**src/rtl/stream_mux_n.sv**
```systemverilog
// stream_mux_n: NCH-to-1 stream mux with fixed or round-robin grant and a single registered output slot
module stream_mux_n #(
    parameter int WIDTH = 8,
    parameter int NCH   = 4,
    parameter int SELW  = 2
) (
    input  logic                 clk,
    input  logic                 rst_n,
    input  logic [NCH*WIDTH-1:0] in_data,
    input  logic [NCH-1:0]       in_valid,
    output logic [NCH-1:0]       in_ready,
    input  logic [SELW-1:0]      sel,
    input  logic                 mode,
    output logic [WIDTH-1:0]     out_data,
    output logic                 out_valid,
    input  logic                 out_ready,
    output logic [SELW-1:0]      out_ch
);
    logic [WIDTH-1:0] data_q, data_d;
    logic [SELW-1:0]  ch_q, ch_d, ptr_q, ptr_d;
    logic             valid_q, valid_d;
    logic [SELW-1:0]  rr_grant, grant, idx;
    logic             found, grant_valid, load_en, in_xfer;
    // NCH is a power of two, so SELW-bit addition wraps the search modulo NCH
    always_comb begin
        rr_grant = ptr_q;
        found    = 1'b0;
        idx      = '0;
        for (int k = 0; k < NCH; k++) begin
            idx = ptr_q + SELW'(k);
            if (!found && in_valid[idx]) begin
                rr_grant = idx;
                found    = 1'b1;
            end
        end
    end
    always_comb begin
        load_en     = !valid_q || out_ready;
        grant       = mode ? rr_grant : sel;
        grant_valid = mode ? |in_valid : in_valid[sel];
        in_xfer     = rst_n && load_en && grant_valid;
        in_ready    = in_xfer ? NCH'(1) << grant : '0;
        data_d      = in_xfer ? in_data[grant*WIDTH +: WIDTH] : data_q;
        ch_d        = in_xfer ? grant : ch_q;
        valid_d     = in_xfer ? 1'b1 : (out_ready ? 1'b0 : valid_q);
        ptr_d       = (in_xfer && mode) ? grant + SELW'(1) : ptr_q;
    end
    always_ff @(posedge clk or negedge rst_n) begin
        if (!rst_n) begin
            data_q  <= '0;
            ch_q    <= '0;
            ptr_q   <= '0;
            valid_q <= 1'b0;
        end else begin
            data_q  <= data_d;
            ch_q    <= ch_d;
            ptr_q   <= ptr_d;
            valid_q <= valid_d;
        end
    end
    assign out_data  = data_q;
    assign out_ch    = ch_q;
    assign out_valid = valid_q;
endmodule

```
**config.mk**
```make
export PLATFORM = asap7
export DESIGN_NAME = stream_mux_n
export DESIGN_NICKNAME = d
export VERILOG_FILES = /design/src/rtl/stream_mux_n.sv
export SDC_FILE = /design/constraint.sdc
export NUM_CORES = 1
export LEC_CHECK = 0
export BUFFER_PORTS_ARGS = -buffer_cell BUFx2_ASAP7_75t_R
export CORE_ASPECT_RATIO = 2
export CORE_MARGIN = 2
export CORE_UTILIZATION = 50
export CORNER = TC
export DETAILED_ROUTE_END_ITERATION = 12
export PLACE_DENSITY = 0.81
export SYNTH_ARGS = -nofsm -noshare
export SYNTH_HDL_FRONTEND = slang
export SYNTH_SLANG_ARGS = --single-unit
```
**constraint.sdc**
```tcl
# times in ps, capacitances in fF
create_clock -name clk -period 344 [get_ports clk]
set_input_delay 17.2 -clock clk [delete_from_list [all_inputs] [get_ports clk]]
set_output_delay 17.2 -clock clk [all_outputs]
set_load 1 [all_outputs]
```
==> impl_metrics.tcl, run 1 <==
set metrics [dict create \
    yosysMostFrequentCell "AND2x2" \
    relSlewSlack_pct 73.9 \
    dr_total_vias 1617 \
    cp.arrival_ps 318 \
    pin_count 57 \
    cts.path.max_buffers 2 \
    clock-root-buffer "BUFx2" \
    crit_fanout 11 \
    viasPerCell 5.80 \
    grtUsageTotal_pct 5.66 \
    crit_path_top_delay_cell "DFFASRHQNx1" \
    path_clk_slew_ps 24 \
    h-tree-depth 1 \
    cpLargestDelayFamily "flip-flops" \
    final_area_um2 25.3 \
    synth-seq-cells 13 \
    placed_area_um2 24.3 \
    drc_errors 0 \
    grt_start_max_net_pins 21 \
    critical_path_class "reg -> out" \
    hpwl_um 433 \
    synth_area_leader_cell "DFFASRHQNx1" \
    r2r_start "ptr_q[0]" \
    finalNetCount 260 \
    power_uw 231 \
    drt-total-wl_um 500 \
    power_leakage_nw 16.3 \
    synth_common_cells "21 x AND2x2, 20 x INVx1, 16 x AO221x1, 13 x DFFASRHQNx1, 10 x AO21x1" \
    wl_m2_um 157 \
    worstHoldPathType "in -> reg" \
    drv_slew 0 \
    grt_pass1_wl_um 784 \
    power_density_nw_per_um2 9140 \
    ys_seq_area_share_pct 26.4 \
    dieArea_um2 105 \
    clk_latency_ps 41 \
    tritoncts "built" \
    avgSynthCellArea_um2 0.131 \
    critical_path_buf_inv_count 2 \
    placeableCoreArea_um2 35.7 \
    cts_buffers 3 \
    grt_pass1_vias 1580 \
    drive_gt1_share_pct 53.5 \
    wire_per_inst_um 1.79 \
    hp-start "rst_n" \
    min_period_ps 335 \
    cp_cell_sequence "INVx1 -> OR4x1 -> AO21x1 -> AO32x1 -> AND3x1 -> BUFx2" \
    synth.area.top_cells "DFFASRHQNx1 26%, AO221x1 12%, AO31x2 10%, AND2x2 9.8%, AO21x1 4.7%" \
    ant_nets 0 \
    synth_cells 143 \
    vdd_drop_max_uv 3570 \
    worst-slew-pin-transition_ps 83.5 \
    wl_m4_um 54 \
    route.m3.wl_um 257 \
    die_x_um 8.32 \
    rsz0062_at_grt "no" \
    drtIter0Drc 61 \
    endpoint_kind "output pin" \
    port_buffers 56 \
    synth_cell_types 31 \
    netlist.area_leader.share_pct 26.4 \
    num_rows 31 \
    ys_warn_count 1 \
    finish.utilization_pct 70.7 \
    areaGrowthSynthToFinish_pct 35.2 \
    fmax_mhz 2990 \
    cap_viol_max_count 0 \
    synthesis.area_um2 18.7 \
    setup_violations 0 \
    hold_violations 0 \
    async_flop_share_pct 100 \
    worstSetupStartpoint "ptr_q[0]" \
    dr.pass1.iters 4 \
    clkSinkCount 13 \
    grt-ovfl-total 0 \
    die_h_um 12.6 \
    synth_flop_cell "DFFASRHQNx1" \
    run_status "finished clean" \
    crit_required_ps 327 \
    antenna_cells 0 \
    finalCritPeriodShare_pct 97.3 \
    start_kind "register" \
    start_util_pct 52.3 \
    hold-worst-slack_ps 8.94 \
    setup_tns_ps 0 \
    fin_skew_ps 3.16 \
    gp_congestion 0.520 \
    cpPeakStageDelay_ps 81 \
]
==> power breakdown <==
group	leakage [nW]	switching (mW)	internal [mW]
registers	2.29	0.0111	0.0601
logic	13.8	0.0630	0.0709
clock network	0.273	0.0139	0.0118
==> metrics by stage <==
| stage | setup slack [ps] | cells |
|---|---|---|
| 3_3_place_gp | 38.9 | 267 |
| 3_5_place_dp | 24.0 | 267 |
| 4_1_cts | 5.29 | 274 |
| 2_1_floorplan | 61.8 | 155 |
| 6_report | 9.21 | 279 |
| 5_1_grt | 2.77 | 279 |
==> worst reg2reg max path, delay by kind of cell (launching register included) <==
family / cells / stage delay [ps]
xor+xnor: 1 / 42
flops: 1 / 81
simple gates: 1 / 43
buf+inv: 1 / 23
compound gates: 3 / 101
==> timing repair <==
item | in CTS | in global routing
setup buffers | 0 | 5
setup endpoints to repair | 2 | 2
resized for setup | 1 | 0
hold buffers | 3 | 0
hold endpoints to repair | 14 | 0
==> area by class of cell <==
cell class                      instances  area [µm²]
Timing Repair Buffer                   67        5.06
Sequential cell                        13        4.93
Fill cell                             206        10.5
Tap cell                               62        1.81
Inverter                               21       0.933
Tie cell                               13       0.569
Multi-Input combinational cell         99        11.7
Clock buffer                            4       0.292
==> path summary, 6_finish.rpt <==
| check | end | slack, ps | depth (start not counted) |
|---|---|---|---|
| min in group asynchronous | out_valid | 11 | 3 |
| max | in_ready[1] | 9 | 6 |
| max in group asynchronous | out_data[6] | 312 | 3 |
| min reg2reg | out_ch[1] | 71 | 2 |
| max reg2reg | ptr_q[1] | 40 | 6 |
| min | out_valid | 9 | 4 |
==> placed cells by master (no fill, tap or decap), drive strengths merged <==
cell / instances
OR3: 2
AOI21: 3
NAND2: 4
DFFASRHQN: 13
AOI221: 1
OR4: 2
AO31: 8
AND2: 21
INV: 21
OR2: 5
BUF: 71
AO21: 10
XNOR2: 1
OA22: 2
AO22: 1
OA211: 1
OAI21: 1
AND3: 5
OA31: 1
NAND3: 1
TIEHI: 13
NOR2: 9
AO32: 2
AO221: 16
OA21: 3
==> state kept, by name (all words and copies together) (netlist names) <==
register / flops
out_ch: 2
out_data: 8
out_valid: 1
ptr_q: 2
==> metal layers <==
layer / GRT usage, % / up-vias / share of wire (%)
M7: 0 / - / 0
M6: 0 / 0 / 0
M5: 2.68 / 0 / 6.2
M4: 2.17 / 34 / 11
M3: 12.2 / 114 / 51
M2: 10.3 / 825 / 31
M1: - / 644 / -
==> cells by family after synthesis <==
group / synth area share [%]
flops: 26.4
buf+inv: 11.0
compound gates: 37.7
other cells: 0.234
simple gates: 23.8
xor+xnor: 0.859
(Power assumes the default switching activity.)
==> run 2: changes to the inputs <==
Settings changed: CELL_PAD_IN_SITES_DETAIL_PLACEMENT set to 1, CELL_PAD_IN_SITES_GLOBAL_PLACEMENT set to 1, CORE_UTILIZATION 50 to 38, PLACE_DENSITY 0.81 to not set, PLACE_DENSITY_LB_ADDON set to 0.1.
==> impl_metrics.tcl, run 2 (synthesis results as in run 1) <==
set metrics [dict create \
    port_buffers 56 \
    dieArea_um2 125 \
    largest_reg_flops 8 \
    layout_common_cells "63 x BUFx2, 21 x AND2x2, 20 x INVx1" \
    cap_viol_max_count 0 \
    setup_violations 0 \
    final_common_cell "BUFx2" \
    pin_count 57 \
    cp.depth 7 \
    drtIter0Drc 84 \
    wire_per_inst_um 1.70 \
    hold_violations 0 \
    grt_pass1_wl_um 775 \
    crit_required_ps 327 \
    cpPeakStageDelay_ps 82 \
    cts_buffers 3 \
    grtUsageTotal_pct 4.78 \
    die_x_um 8.96 \
    start_util_pct 39.5 \
    viasPerCell 5.50 \
    grt-ovfl-total 0 \
    crit_path_top_delay_cell "DFFASRHQNx1" \
    setup_tns_ps 0 \
    vdd_drop_max_uv 3070 \
    hold-worst-slack_ps 8.65 \
    grt_start_max_net_pins 21 \
    placeableCoreArea_um2 47.2 \
    fin_skew_ps 2.82 \
    power_leakage_nw 16.2 \
    clkSinkCount 13 \
    areaGrowthSynthToFinish_pct 36.4 \
    cp_cell_sequence "INVx1 -> OR4x1 -> AOI21x1 -> OA31x2 -> AND2x2 -> AND2x2 -> BUFx2" \
    crit_fanout 10 \
    critical_path_buf_inv_count 2 \
    crit_top_cell "AND2x2" \
    finalCritPeriodShare_pct 95.3 \
    tritoncts "built" \
    drv_slew 0 \
    r2r_start "ptr_q[0]" \
    cts.path.max_buffers 2 \
    hpwl_um 408 \
    power_density_nw_per_um2 8910 \
    clock-root-buffer "BUFx2" \
    dr_total_vias 1585 \
    start_kind "register" \
    antenna_cells 0 \
    drt-total-wl_um 490 \
    r2r_cells 6 \
    finalNetCount 259 \
    critical_path_class "reg -> out" \
    relSlewSlack_pct 80.7 \
    num_rows 36 \
    holdPathStages 4 \
    min_period_ps 328 \
    hp-start "rst_n" \
    endpoint_kind "output pin" \
    worst-slew-pin-transition_ps 61.7 \
    ant_nets 0 \
    run_status "finished clean" \
    r2r_slack_ps 53 \
    cpLargestDelayFamily "simple AND/OR/NAND/NOR gates" \
    dr.pass1.iters 4 \
    path_clk_slew_ps 23 \
    drc_errors 0 \
    h-tree-depth 1 \
    clk_latency_ps 41 \
    grt_pass1_vias 1570 \
    drive_gt1_share_pct 53.7 \
    fmax_mhz 3050 \
    cp.arrival_ps 311 \
    die_h_um 13.9 \
    rsz0062_at_grt "no" \
    worstHoldPathType "in -> reg" \
    gp_congestion 0.504 \
    worstSetupStartpoint "ptr_q[0]" \
]
run 2: cell count changes in the layout (fill, tap and decap cells not counted):
cell    before  now
AO32x2       0    1
BUFx3        7    6
AO32x1       2    1
run 2: path summary, 6_finish.rpt:
path	to
max in group asynchronous	out_data[2]
min	out_valid
max	in_ready[2]
min in group asynchronous	out_valid
min reg2reg	out_ch[1]
max reg2reg	ptr_q[1]
run 2: metrics by stage:
step / cells / total power [mW] / setup slack [ps] / instance area, µm² / util (%)
floorplan: 155 / 0.167 / 61.8 / 19.2 / -
global placement: 277 / 0.194 / 31.3 / 24.6 / 52.0
detailed placement: 277 / 0.195 / 23.8 / 24.6 / 52.0
CTS: 286 / 0.225 / 5.50 / 25.3 / 53.5
global route: 288 / 0.238 / 4.14 / 25.5 / 53.9
finish: 288 / 0.227 / 16.1 / 25.5 / 53.9
run 2: layer usage:
metal,vias to the layer above,GRT usage [%],routed length (µm)
M7,-,0,0
M6,0,0,0
M5,2,3.10,47
M4,33,3.00,71
M3,111,8.25,204
M2,797,9.44,167
M1,642,-,-
run 2: area by class of cell:
type / instances / area (µm²)
repair buffers: 66 / 4.97
tie cells: 13 / 0.569
flip-flops and latches: 13 / 4.93
multi-input cells: 99 / 11.7
inverters: 21 / 0.933
clock buffers: 4 / 0.292
fillers: 384 / 21.8
well taps: 72 / 2.10
run 2: worst register-to-register path, stage delays in order, from the launching register on:
cell and delay, ps:
DFFASRHQNx1 82, INVx1 22, OR4x1 42, AO21x1 25, AO32x2 50, XNOR2x2 36, OA21x2 21
run 2: where the power goes:
group	internal, mW	switching (mW)
clock	0.0118	0.0138
combinational	0.0695	0.0605
sequential	0.0601	0.0111
run 2: what timing repair did:
action / CTS / global route
hold buffers: 3 / 0
resized for setup: 1 / 1
setup endpoints to repair: 3 / 2
endpoints found under the hold margin: 14 / 0
setup buffers: 2 / 2
==> run 3: changes to the inputs <==
Settings changed: CORE_UTILIZATION 38 to 39, CTS_BUF_LIST set to BUFx2_ASAP7_75t_R, RECOVER_POWER set to 50.
==> impl_metrics.tcl, run 3 (synthesis results as in run 1) <==
set metrics [dict create \
    drc_errors 0 \
    clockPowerShare_pct 11.6 \
    hold_violations 0 \
    cpPeakStageDelay_ps 80 \
    crit_path_top_delay_cell "DFFASRHQNx1" \
    final_area_um2 25.4 \
    viasPerCell 5.67 \
    dieArea_um2 123 \
    vdd_drop_max_uv 3030 \
    placed_area_um2 24.5 \
    holdPathStages 4 \
    grtUsageTotal_pct 5.13 \
    pwr-share-comb_pct 56.6 \
    start_util_pct 41.1 \
    wl_m4_um 55 \
    r2r_cells 6 \
    worst-slew-pin-transition_ps 79.3 \
    cp.arrival_ps 318 \
    hold_path_end "out_valid" \
    power_density_nw_per_um2 9020 \
    min_period_ps 335 \
    pin_count 57 \
    worstHoldPathType "in -> reg" \
    fmax_mhz 2990 \
    hp-start "rst_n" \
    num_rows 35 \
    ant_nets 0 \
    drt-total-wl_um 538 \
    gp_congestion 0.541 \
    power_uw 229 \
    areaGrowthSynthToFinish_pct 36.0 \
    die_h_um 13.8 \
    port_buffers 56 \
    h-tree-depth 1 \
    setup_tns_ps 0 \
    clock-root-buffer "BUFx2" \
    finalCritPeriodShare_pct 97.4 \
    fin_skew_ps 3.75 \
    dr_total_vias 1622 \
    drv_slew 0 \
    endpoint_kind "output pin" \
    grt-ovfl-total 0 \
    r2r_end "ptr_q[1]" \
    crit_fanout 11 \
    antenna_cells 0 \
    cp.depth 6 \
    start_kind "register" \
    finalNetCount 259 \
    dr.pass1.iters 2 \
    cts_buffers 3 \
    setup_violations 0 \
    final_common_cell "BUFx2" \
    critical_path_buf_inv_count 2 \
    path_clk_slew_ps 26 \
    r2r_slack_ps 42 \
    placeableCoreArea_um2 45.4 \
    largest_reg_flops 8 \
    hpwl_um 458 \
    cpLargestDelayFamily "flip-flops" \
    grt_start_max_net_pins 22 \
    grt_pass1_wl_um 812 \
    clkSinkCount 13 \
    worstSetupStartpoint "ptr_q[1]" \
    wire_per_inst_um 1.88 \
    run_status "finished clean" \
    cts.path.max_buffers 2 \
    grt_pass1_vias 1660 \
    power_leakage_nw 16.2 \
    p_sw_uw 87.9 \
    drtIter0Drc 45 \
    relSlewSlack_pct 75.2 \
    wl_m2_um 173 \
    drive_gt1_share_pct 53.2 \
    layout_common_cells "63 x BUFx2, 21 x AND2x2, 20 x INVx1" \
    p_sw_share_pct 38.4 \
    critical_path_class "reg -> out" \
    r2r_start "ptr_q[1]" \
    die_x_um 8.89 \
    route.m3.wl_um 266 \
    seqPwrFrac_pct 31.8 \
    crit_required_ps 327 \
    cp_cell_sequence "INVx2 -> OR4x1 -> AO21x1 -> AO32x1 -> AND3x1 -> BUFx2" \
    clk_latency_ps 42 \
    tritoncts "built" \
    power.internal_uw 141 \
    cap_viol_max_count 0 \
]
## run 3: cell types whose count changed in the layout (fill, tap and decap cells not counted)
cell / delta
AO32x2: -1
AO32x1: +1
## run 3: repair_timing
item / in CTS / in global routing
resized for setup: 1 / 0
endpoints found under the setup margin: 2 / 2
hold buffers: 3 / 0
endpoints found under the hold margin: 14 / 0
setup buffers: 0 / 4
## run 3: layout make-up
cell class	instances	area, µm²
Clock buffer	4	0.292
Fill cell	382	20.0
Inverter	21	0.933
Multi-Input combinational cell	99	11.7
Sequential cell	13	4.93
Tap cell	70	2.04
Tie cell	13	0.569
Timing Repair Buffer	66	4.97
## run 3: power groups by stage
stage	Sequential (mW)	Clock (mW)	Combinational, mW
after floorplan	0.0730	0	0.0937
after global placement	0.0742	0	0.119
after detailed placement	0.0750	0	0.121
after CTS	0.0738	0.0268	0.122
after global routing	0.0740	0.0282	0.137
final	0.0728	0.0266	0.130
## run 3: metrics by stage
stage	hold WS [ps]	worst slack (ps)	utilization, %	std cells
final	6.80	9.10	55.9	286
after floorplan	-3.96	61.8	-	155
after global placement	26.3	33.2	54.0	275
after global routing	6.19	-0.932	55.9	286
after CTS	6.32	6.59	55.2	282
after detailed placement	26.7	23.0	54.0	275
## run 3: how the worst max path moves through the flow
stage	to	slack, ps
floorplan	out_data[0]	62
global placement	out_data[4]	33
detailed placement	out_data[4]	23
CTS	in_ready[0]	7
global route	in_ready[0]	-0.9
finish	in_ready[0]	9
## run 3: metal layers
| layer | track usage, % | share of wire, % | vias to the layer above |
|---|---|---|---|
| M7 | 0 | 0 | - |
| M6 | 0 | 0 | 0 |
| M5 | 3.03 | 7.8 | 0 |
| M4 | 2.32 | 10 | 38 |
| M3 | 10.7 | 49 | 103 |
| M2 | 8.90 | 32 | 839 |
| M1 | - | - | 642 |
## run 3: worst reg2reg max path, delay by kind of cell, from the launching register on
| kind | cells | stage delay (ps) |
|---|---|---|
| XOR/XNOR | 1 | 41 |
| buffers and inverters | 1 | 22 |
| AO/OA/AOI/OAI | 3 | 101 |
| AND/OR/NAND/NOR | 1 | 45 |
| flip-flops | 1 | 80 |
